==> config.mk <==
export PLATFORM = asap7
export DESIGN_NAME = fsmd_arbiter
export DESIGN_NICKNAME = d
export VERILOG_FILES = /design/src/rtl/fsmd_arbiter.sv
export SDC_FILE = /design/constraint.sdc
export NUM_CORES = 1
export LEC_CHECK = 0
export ABC_AREA = 1
export BUFFER_PORTS_ARGS = -buffer_cell BUFx2_ASAP7_75t_R
export CAP_MARGIN = 20
export CORE_ASPECT_RATIO = 0.6
export CORE_UTILIZATION = 40
export CORNER = WC
export CTS_CLUSTER_SIZE = 28
export DETAILED_ROUTE_END_ITERATION = 10
export PLACE_DENSITY = 0.61
export SYNTH_ARGS = -nofsm -noshare
export SYNTH_HDL_FRONTEND = slang
export SYNTH_SLANG_ARGS = --single-unit
==> constraint.sdc <==
# times in ps, capacitances in fF
create_clock -name clk -period 1030 [get_ports clk]
set_clock_uncertainty 10 [all_clocks]
set_input_delay 0 -clock clk [delete_from_list [all_inputs] [get_ports clk]]
set_output_delay 0 -clock clk [all_outputs]
set_load 5 [all_outputs]
==> src/rtl/fsmd_arbiter.sv <==
// Round-robin arbiter that time-shares one fsmd datapath between NREQ requesters,
// with a watchdog that turns a hung transaction into an error response.
module fsmd_arbiter #(
   parameter int NREQ    = 4,
   parameter int IDW     = 2,
   parameter int TIMEOUT = 16
) (
   input  logic              clk,
   input  logic              rst,
   input  logic [NREQ-1:0]   req,
   input  logic [4*NREQ-1:0] req_x,
   input  logic [4*NREQ-1:0] req_y,
   output logic [NREQ-1:0]   gnt,
   output logic              dp_start,
   output logic [3:0]        dp_xin,
   output logic [3:0]        dp_yin,
   input  logic              dp_idle,
   input  logic              dp_done,
   input  logic [7:0]        dp_x,
   output logic              rsp_valid,
   output logic [IDW-1:0]    rsp_id,
   output logic [7:0]        rsp_data,
   output logic              rsp_err,
   output logic              busy,
   output logic [7:0]        err_count
);

   localparam int TW = (TIMEOUT > 1) ? $clog2(TIMEOUT) : 1;

   typedef enum logic [1:0] {IDLE, LAUNCH, WAIT, RESP} state_t;

   state_t         state;
   logic [IDW-1:0] ptr;
   logic [IDW-1:0] cur_id;
   logic [TW-1:0]  timer;
   logic           done_q;
   logic           found;
   logic [IDW-1:0] pick;
   logic           complete;
   logic           expire;

   // Scan ptr+1, ptr+2, ... mod NREQ; the first set request wins.
   always_comb begin : rr_scan
      int unsigned    idx;
      logic [IDW-1:0] sel;
      found = 1'b0;
      pick  = '0;
      idx   = 0;
      sel   = '0;
      for (int unsigned k = 1; k <= NREQ; k++) begin
         idx = (k + 32'(ptr)) % NREQ;
         sel = IDW'(idx);
         if (!found && req[sel]) begin
            found = 1'b1;
            pick  = sel;
         end
      end
   end

   always_comb begin
      complete = (state == WAIT) && dp_done && !done_q;
      expire   = ((state == LAUNCH) || (state == WAIT)) &&
                 (timer == TW'(TIMEOUT - 1)) && !complete;
      busy     = (state != IDLE);
   end

   always_ff @(posedge clk or posedge rst) begin
      if (rst) begin
         state     <= IDLE;
         gnt       <= '0;
         dp_start  <= 1'b0;
         rsp_valid <= 1'b0;
         rsp_err   <= 1'b0;
         dp_xin    <= '0;
         dp_yin    <= '0;
         rsp_id    <= '0;
         rsp_data  <= '0;
         err_count <= '0;
         ptr       <= IDW'(NREQ - 1);
         cur_id    <= '0;
         timer     <= '0;
         done_q    <= 1'b1;
      end else begin
         done_q    <= dp_done;
         gnt       <= '0;
         dp_start  <= 1'b0;
         rsp_valid <= 1'b0;

         case (state)
            IDLE: begin
               if (found) begin
                  gnt[pick] <= 1'b1;
                  dp_xin    <= 4'(req_x >> {pick, 2'b00});
                  dp_yin    <= 4'(req_y >> {pick, 2'b00});
                  ptr       <= pick;
                  cur_id    <= pick;
                  timer     <= '0;
                  state     <= LAUNCH;
               end
            end
            LAUNCH: begin
               timer <= timer + 1'b1;
               if (dp_idle) begin
                  dp_start <= 1'b1;
                  state    <= WAIT;
               end
            end
            WAIT: begin
               timer <= timer + 1'b1;
            end
            RESP: begin
               state <= IDLE;
            end
            default: state <= IDLE;
         endcase

         // Response capture overrides the LAUNCH/WAIT assignments above;
         // completion has priority over watchdog expiry.
         if (complete) begin
            rsp_valid <= 1'b1;
            rsp_err   <= 1'b0;
            rsp_data  <= dp_x;
            rsp_id    <= cur_id;
            state     <= RESP;
         end else if (expire) begin
            rsp_valid <= 1'b1;
            rsp_err   <= 1'b1;
            rsp_data  <= '0;
            rsp_id    <= cur_id;
            dp_start  <= 1'b0;
            state     <= RESP;
            if (err_count != 8'hFF) begin
               err_count <= err_count + 8'd1;
            end
         end
      end
   end

endmodule

==> After elaboration in Yosys (flattened, before gate mapping) <==
Cells that the tools add are included.
{ "word_totals": {"reg_bits": 44, "in_bits": 48, "output_inout_bits": 34, "elab_cells": 100} }
{ "classes": {"add_sub_neg": 6, "magnitude_cmp": 6, "n_eq_ne": 8, "shift": 2, "mux": 39, "n_bitwise": 1, "n_reduce_logical": 24} }
{ "ops": {"columns": ["op", "n"], "rows": [
  ["16-bit by 4-bit >> shifter with 4-bit output", 2],
  ["2-bit two-way mux", 10],
  ["1-bit two-way mux", 17],
  ["8-bit two-way mux", 2],
  ["2-bit by 3-bit < comparator with 1-bit output (second input constant)", 5],
  ["4-bit two-way mux", 3],
  ["8-bit by 1-bit adder with 8-bit output (second input constant)", 1],
  ["1-bit binary-select mux with 2-bit select", 4],
  ["1-bit logical AND", 8],
  ["4-bit != test (second input constant)", 2],
  ["8-bit != test (second input constant)", 1],
  ["4-bit one-hot mux with 2 select lines", 1],
  ["2-bit one-hot mux with 3 select lines", 1],
  ["3-bit AND reduction", 2],
  ["2-bit nonzero test", 3],
  ["1-bit zero test", 5],
  ["5-bit nonzero test", 1],
  ["1-bit by 2-bit adder with 2-bit output (first input constant)", 2],
  ["2-bit adder (first input constant)", 2],
  ["4-bit by 1-bit adder with 4-bit output (second input constant)", 1],
  ["2-bit equality test (second input constant)", 2],
  ["4-bit equality test (second input constant)", 1],
  ["2-bit AND reduction", 2],
  ["1-bit demux with 2-bit select", 1],
  ["7 further kinds", 7]
]} }

==> Longest topological paths before layout <==
Gate-level depths: netlist of the first run.
{ "logic_depth": {"word_depth": 19, "mapped_depth": 13, "ltp_nobuf": 11} }

==> Least setup slack after synthesis of the first run <==
OpenSTA, ideal clock, no wires.
{ "synth_timing": {"path_type": "flip-flop to flip-flop", "from": "register ptr[0]", "to": "register dp_xin[0]", "setup_ps": 36.2, "t_arrival_ps": 475.3, "t_required_ps": 983.8, "slack_ps": 508.5, "path_stages_with_launch": 13, "path_buffers": 3, "period_less_slack_ps": 521.5, "path_cell_list": "DFFASRHQNx1 BUFx12f NAND2x1 OAI21x1 AOI21x1 NAND2x1 NAND2x2 BUFx12f OAI21x1 BUFx6f NOR3x1 AOI21x1 AOI21x1"} }
{ "synth_via": {"elab_chain_len": 14, "word_cells_on_any_way": 28, "classes_between": "add/sub (4); shift (1); mux (16); reduce/logical (7)"} }
{ "synth_lines": {"columns": ["item", "line", "rtl"], "rows": [
  ["from (decl)", "33", "logic [IDW-1:0] ptr;"],
  ["from (signal assigned)", "79", "ptr <= IDW'(NREQ - 1);"],
  ["from (signal assigned)", "95", "ptr <= pick;"],
  ["1-bit by 2-bit adder with 2-bit output", "51", "idx = (k + 32'(ptr)) % NREQ;"],
  ["1-bit binary-select mux with 2-bit select", "53", "if (!found && req[sel]) begin"],
  ["1-bit two-way mux (not written as such)", "53", null],
  ["1-bit two-way mux", "53", null],
  ["1-bit zero test", "53", null],
  ["1-bit logical AND", "53", null],
  ["1-bit two-way mux", "53", null],
  ["1-bit zero test", "53", null],
  ["1-bit logical AND", "53", null],
  ["1-bit two-way mux", "53", null],
  ["1-bit zero test", "53", null],
  ["1-bit logical AND", "53", null],
  ["2-bit two-way mux or 1-bit two-way mux (tied branches)", "53", null],
  ["16-bit by 4-bit >> shifter with 4-bit output or 2-bit AND reduction (tied branches)", null, null],
  ["to (signal assigned)", "93", "dp_xin <= 4'(req_x >> {pick, 2'b00});"],
  ["to (decl)", "15", "output logic [3:0] dp_xin,"]
]} }
Several ways; a longest one is shown, not always the timed one. The select of a mux whose other input is x is not followed.
A chain may end at the register's enable or synchronous reset.

==> Worst setup path after layout of the first run <==
{ "layout_timing": {"from": "register ptr[0]", "to": "register dp_xin[3]"} }
The elaborated chain is that of the path after synthesis.

==> results of run 1 <==
[critical path, stage by stage, from the launching register on]
cell         delay, ps
DFFASRHQNx1        175
INVx2               58
NAND2x1             41
AOI21x1             26
AOI21x1             62
NAND2x1             36
NAND2x2             69
INVx1              116
OAI21x1             50
OAI21x1             24
BUFx2               40
AOI21x1             17
BUFx2               34
AOI21x1             13
BUFx2               29
[stage by stage]
step                      utilization (%)  area [um^2]
after floorplan                         -        42.41
after global placement              49.76        48.76
after detailed placement            49.76        48.76
after CTS                           56.76        55.61
after global routing                56.76        55.61
final                               56.76        55.61
[cells in the final DEF, fill, tap and decap left out, types with 2 or more instances in the layout]
master         n
AND2x2        13
AND3x1        14
AO21x1        11
AO22x1         8
AOI21x1       32
BUFx2        165
BUFx4          5
DFFASRHQNx1   44
INVx1         63
INVx2          5
NAND2x1       19
NAND2x2        6
NAND3x1       10
NOR2x1        25
NOR3x1         3
OA21x2         4
OAI21x1       22
OR3x1          2
TIEHIx1       44
XOR2x2         5
[cell families after synthesis]
group | count (synthesis)
AO/OA/AOI/OAI | 79
XOR/XNOR | 6
buffers and inverters | 78
flip-flops | 44
other | 1
AND/OR/NAND/NOR | 93
[sequential cells by signal, indices dropped and copies added (netlist names)]
| register | count |
|---|---|
| cur_id | 2 |
| done_q | 1 |
| dp_start | 1 |
| dp_xin | 4 |
| dp_yin | 4 |
| err_count | 8 |
| gnt | 4 |
| ptr | 2 |
| rsp_data | 8 |
| rsp_err | 1 |
| rsp_id | 2 |
| rsp_valid | 1 |
| state | 2 |
| timer | 4 |
[power by group]
group	switching, mW	internal (mW)	leakage [nW]	total (mW)
Combinational	0.136	0.0959	414	0.232
Sequential	0.00911	0.0567	101	0.0659
Clock	0.0133	0.0108	15.0	0.0241
[area by class of cell]
cell class | count | area (um^2)
inverters | 68 | 3.047
tie cells | 44 | 1.925
well taps | 56 | 1.633
multi-input cells | 178 | 19.42
clock buffers | 6 | 0.7144
flip-flops and latches | 44 | 16.68
fillers | 570 | 42.37
repair buffers | 165 | 12.03
clock inverters | 2 | 0.1604
[worst max path at each step]
stage	from	endpoint	slack, ps	cells past startpoint
after floorplan	ptr[0]	dp_xin[0]	509	12
after global placement	ptr[0]	dp_xin[3]	305	11
after detailed placement	ptr[0]	dp_xin[2]	303	11
after CTS	ptr[0]	dp_xin[0]	230	14
after global routing	ptr[0]	dp_xin[0]	190	14
final	ptr[0]	dp_xin[3]	221	14
[layer usage]
metal | vias up | GRT usage, % | part of all wire, %
M4 | 58 | 2.247 | 8.4
M6 | 0 | 0 | 0
M5 | 0 | 2.946 | 5.9
M2 | 1695 | 17.73 | 41
M7 | - | 0 | 0
M1 | 1306 | - | -
M3 | 174 | 13.57 | 44
==> results.py, run 1 <==
metrics = {
    "worst_setup_path": {
        "reg2reg_depth": 14,
        "arrival_ps": 879,
        "cp.required_ps": 1100,
        "rrSetupSlack_ps": 221,
        "cp_max_fo": 12,
        "worstSetupPathType": "reg -> reg",
        "end_kind": "flip-flop",
        "crit-reg2reg-launch": "ptr[0]",
        "r2r_end": "dp_xin[3]",
        "cp-start-kind": "flip-flop",
    },
    "global_routing": {
        "grt_pass1_vias": 3213,
        "grt_pass1_wl_um": 1437,
        "grt.total_usage_pct": 7.431,
        "grt_max_degree": 32,
        "overflow": 0,
    },
    "power_and_ir_drop": {
        "p_per_area_nw_per_um2": 5788,
        "p_total_mw": 0.3219,
        "power_leakage_nw": 530.3,
        "vdd_drop_max_mv": 1.797,
    },
    "placed_design": {
        "placedCellCount": 473,
        "dp_hpwl_um": 648.2,
        "pre_cts_ws_ps": 302.6,
        "io_buffers": 81,
        "place.gp.congestion": 0.5490,
    },
    "logic_synthesis": {
        "synth-seq-area-share_pct": 41.15,
        "synth_area_leaders": "DFFASRHQNx1 (41%), AOI21x1 (9.2%), INVx1 (6.9%), OAI21x1 (6.3%), NOR2x1 (5.4%)",
        "avgSynthCellArea_um2": 0.1347,
        "synth-compound-area-share_pct": 22.23,
        "ys_seq_elements": 44,
        "netlist_area_um2": 40.53,
        "syn_inst": 301,
        "yosys_warnings": 1,
        "synthArstFlopShare_pct": 100.0,
        "synth-main-ff-cell": "DFFASRHQNx1",
        "synth_xor_area_share_pct": 2.410,
        "post-synth-top-area-fraction_pct": 41.15,
        "synth_commonest_cells": "INVx1 (64), DFFASRHQNx1 (44), AOI21x1 (32), NOR2x1 (25), OAI21x1 (22)",
        "synth_fa_ha_area_share_pct": 0,
        "yosysMostFrequentCell": "INVx1",
        "yosys.area.top_type": "DFFASRHQNx1",
        "synth_comb_area_leader": "simple AND/OR/NAND/NOR gates",
        "synth_cell_types": 26,
        "synth_simple_gate_area_share_pct": 23.27,
    },
    "route": {
        "m4_wirelength_um": 72,
        "drt_iter0_markers": 59,
        "vias": 3233,
        "drtPass1Iterations": 3,
        "wirelength_um": 862,
        "wl_m3_um": 382,
        "wl_per_cell_um": 1.531,
        "drc_errors": 0,
        "ant_nets": 0,
        "viasPerCell": 5.742,
        "drt-m2-wl_um": 355,
    },
    "timing": {
        "timing.final.crit_share_pct": 78.52,
        "holdWs_ps": -0.2277,
        "drv_slew": 0,
        "period_needed_ps": 808.7,
        "slew_headroom_pct": 20.08,
        "worst_pin_slew_ps": 255.8,
        "hold_viol": 1,
        "max_freq_mhz": 1237,
        "rsz0062_at_grt": "no",
        "fin_setup_tns_ps": 0,
        "setup_slack_ps": 221.3,
        "setup-violations-final": 0,
    },
    "floorplanning": {
        "start_util_pct": 41.37,
        "fp.dieW_um": 15.00,
        "rows": 28,
        "ios": 82,
        "die_h_um": 9.797,
        "dieArea_um2": 146.9,
        "core_um2": 97.98,
    },
    "final_layout": {
        "drive_above_1_share_pct": 41.03,
        "diodes": 0,
        "stdcell_count": 563,
        "synthToLayoutAreaGrowth_pct": 37.20,
        "nets": 554,
    },
    "clock_tree": {
        "cts_hold_repair.buffers": 82,
        "h-tree-depth": 2,
        "cts_setup_buffers": 0,
        "clockRootBuffer": "BUFx4",
        "ctsResizeCount": 0,
        "cts_max_path_buffers": 2,
        "cts_tree": "done",
        "clkSinkCount": 44,
        "cts-buffers-inserted": 5,
        "insertion_delay_ps": 82,
        "path_clk_slew_ps": 40,
    },
    "status": {
        "outcome": "finished, violations left",
        "violations": "negative hold slack",
    },
    "hold_path": {
        "hold_path.class": "in -> async",
    },
    "run": {
        "timing.max_cap.violations": 0,
    },
}
Note: power is estimated with default switching activity, not from simulation.
==> inputs of run 2 (changes only) <==
--- a/config.mk
+++ b/config.mk
@@ -13,7 +13,7 @@
 export CORNER = WC
 export CTS_CLUSTER_SIZE = 28
 export DETAILED_ROUTE_END_ITERATION = 10
-export PLACE_DENSITY = 0.61
+export PLACE_DENSITY = 0.64
 export SYNTH_ARGS = -nofsm -noshare
 export SYNTH_HDL_FRONTEND = slang
 export SYNTH_SLANG_ARGS = --single-unit
==> constraint.sdc (replaced) <==
# times in ps, capacitances in fF
create_clock -name clk -period 700 [get_ports clk]
set_clock_uncertainty 10 [all_clocks]
set_input_delay 0 -clock clk [delete_from_list [all_inputs] [get_ports clk]]
set_output_delay 0 -clock clk [all_outputs]
set_load 5 [all_outputs]
==> run 2 against run 1 <==
The flow still finishes with violations (negative hold slack). Utilization is 0.37 points higher. Power is 47% higher. Wire length is 0.93% higher. Sequential share of layout area is 0.20 points lower. Count of clock-buffer cells in the layout is 1 higher. Die area stayed put. Maximum frequency is 22% higher. Combinational power is 49% higher. Worst setup slack worse by 190 ps. Register-to-register slack worse by 190 ps. Clock power is 39% higher.
==> results.py, run 2 (synthesis gave the netlist of run 1 again) <==
metrics = {
    "status": {
        "outcome": "finished, violations left",
        "violations": "negative hold slack",
    },
    "route": {
        "vias": 3285,
        "wl_per_cell_um": 1.534,
        "drt_iter0_markers": 45,
        "viasPerCell": 5.794,
        "ant_nets": 0,
        "wirelength_um": 870,
        "drtPass1Iterations": 4,
        "drc_errors": 0,
    },
    "floorplanning": {
        "fp.dieW_um": 15.00,
        "die_h_um": 9.797,
        "rows": 28,
        "ios": 82,
        "core_um2": 97.98,
        "start_util_pct": 41.37,
        "dieArea_um2": 146.9,
    },
    "run": {
        "timing.max_cap.violations": 0,
    },
    "worst_setup_path": {
        "reg2reg_depth": 14,
        "cp_slowest_cell": "DFFASRHQNx1",
        "path_buf_inv": 5,
        "cp-start-kind": "flip-flop",
        "cp_max_fo": 8,
        "r2r_end": "dp_xin[2]",
        "cp_common_cell": "BUFx2",
        "startpoint": "ptr[0]",
        "max_stage_delay_ps": 112,
        "rrSetupSlack_ps": 36,
        "crit-reg2reg-launch": "ptr[0]",
        "worstSetupPathType": "reg -> reg",
        "cpLargestDelayFamily": "buffers and inverters",
        "end_kind": "flip-flop",
        "endpoint": "dp_xin[2]",
        "cp.required_ps": 742,
        "cp_cell_sequence": "BUFx2, NAND2x1, OAI21x1, AOI21x1, NAND2x1, NAND2x2, OAI21x1, BUFx2, OAI21x1, BUFx2, AOI21x1, BUFx2, AOI21x1, BUFx2",
        "arrival_ps": 706,
        "crit_cells": 14,
    },
    "clock_tree": {
        "clkSinkCount": 44,
        "h-tree-depth": 2,
        "clockRootBuffer": "BUFx4",
        "cts_tree": "done",
        "insertion_delay_ps": 82,
        "cts-buffers-inserted": 5,
        "path_clk_slew_ps": 38,
        "cts_max_path_buffers": 2,
    },
    "placed_design": {
        "placedCellCount": 478,
        "pre_cts_ws_ps": 86.45,
        "dp_hpwl_um": 657.1,
        "place.gp.congestion": 0.5574,
        "io_buffers": 81,
    },
    "final_layout": {
        "stdcell_count": 567,
        "largest_registers": "err_count (8), rsp_data (8)",
        "synthToLayoutAreaGrowth_pct": 38.09,
        "diodes": 0,
        "layout_common_cells": "BUFx2 (169), INVx1 (63), DFFASRHQNx1 (44), TIEHIx1 (44), AOI21x1 (32)",
        "drive_above_1_share_pct": 41.68,
        "final_common_cell": "BUFx2",
        "nets": 559,
    },
    "timing": {
        "worst_pin_slew_ps": 189.7,
        "timing.final.crit_share_pct": 94.86,
        "drv_slew": 0,
        "holdWs_ps": -1.512,
        "fin_setup_tns_ps": 0,
        "setup_slack_ps": 35.99,
        "period_needed_ps": 664.0,
        "max_freq_mhz": 1506,
        "slew_headroom_pct": 40.73,
        "rsz0062_at_grt": "no",
        "hold_viol": 4,
        "setup-violations-final": 0,
    },
    "global_routing": {
        "overflow": 0,
        "grt_pass1_vias": 3273,
        "grt.total_usage_pct": 7.500,
        "grt_pass1_wl_um": 1438,
        "grt_max_degree": 28,
    },
    "power_and_ir_drop": {
        "power_leakage_nw": 535.8,
        "vdd_drop_max_mv": 2.935,
        "p_per_area_nw_per_um2": 8468,
    },
    "hold_path": {
        "hold_path.class": "in -> async",
    },
}
## run 2: cell count changes in the layout (fill, tap and decap cells not counted), sizes merged
cell  delta
BUF      +6
INV      -2
## run 2: repair_timing
action,CTS,global route
hold buffers,80,0
setup endpoints to repair,0,7
setup buffers,0,2
endpoints found under the hold margin,44,0
gates resized for setup,0,1
## run 2: per-stage QoR
step	hold WS, ps	total power [mW]	instance area (um^2)	utilization (%)
2_1_floorplan	-28.86	0.3568	42.41	-
3_3_place_gp	-0.5483	0.3853	49.13	50.15
3_5_place_dp	-0.6179	0.3878	49.13	50.15
4_1_cts	0.5331	0.4712	55.75	56.90
5_1_grt	3.129	0.4945	55.97	57.13
6_report	-1.512	0.4739	55.97	57.13
## run 2: how the worst min path moves through the flow
stage            start  cells after the start     end
2_1_floorplan  dp_done                      0  done_q
3_3_place_gp   dp_done                      1  done_q
3_5_place_dp   dp_done                      1  done_q
4_1_cts            rst                      4  gnt[0]
5_1_grt            rst                      4  gnt[3]
6_report           rst                      4  gnt[3]
## run 2: layer usage
metal | up-vias | track usage (%) | wire [um]
M7 | - | 0 | 0
M6 | 0 | 0 | 0
M5 | 0 | 3.428 | 57
M4 | 64 | 2.274 | 64
M3 | 170 | 14.47 | 405
M2 | 1737 | 16.60 | 342
M1 | 1314 | - | -
## run 2: area by class of cell
| class | instances | area (um^2) |
|---|---|---|
| Inverter | 68 | 3.047 |
| Timing Repair Buffer | 170 | 12.42 |
| Clock buffer | 7 | 0.7873 |
| Tie cell | 44 | 1.925 |
| Tap cell | 56 | 1.633 |
| Fill cell | 558 | 42.01 |
| Sequential cell | 44 | 16.68 |
| Multi-Input combinational cell | 178 | 19.48 |
## run 2: tightest hold or removal path, delay by kind of cell
| family | cells | cell delay, ps |
|---|---|---|
| buffers and inverters | 4 | 148 |
## run 2: power by group
group	internal [mW]	switching, mW
registers	0.0836	0.0108
logic	0.143	0.203
clock network	0.0159	0.0176
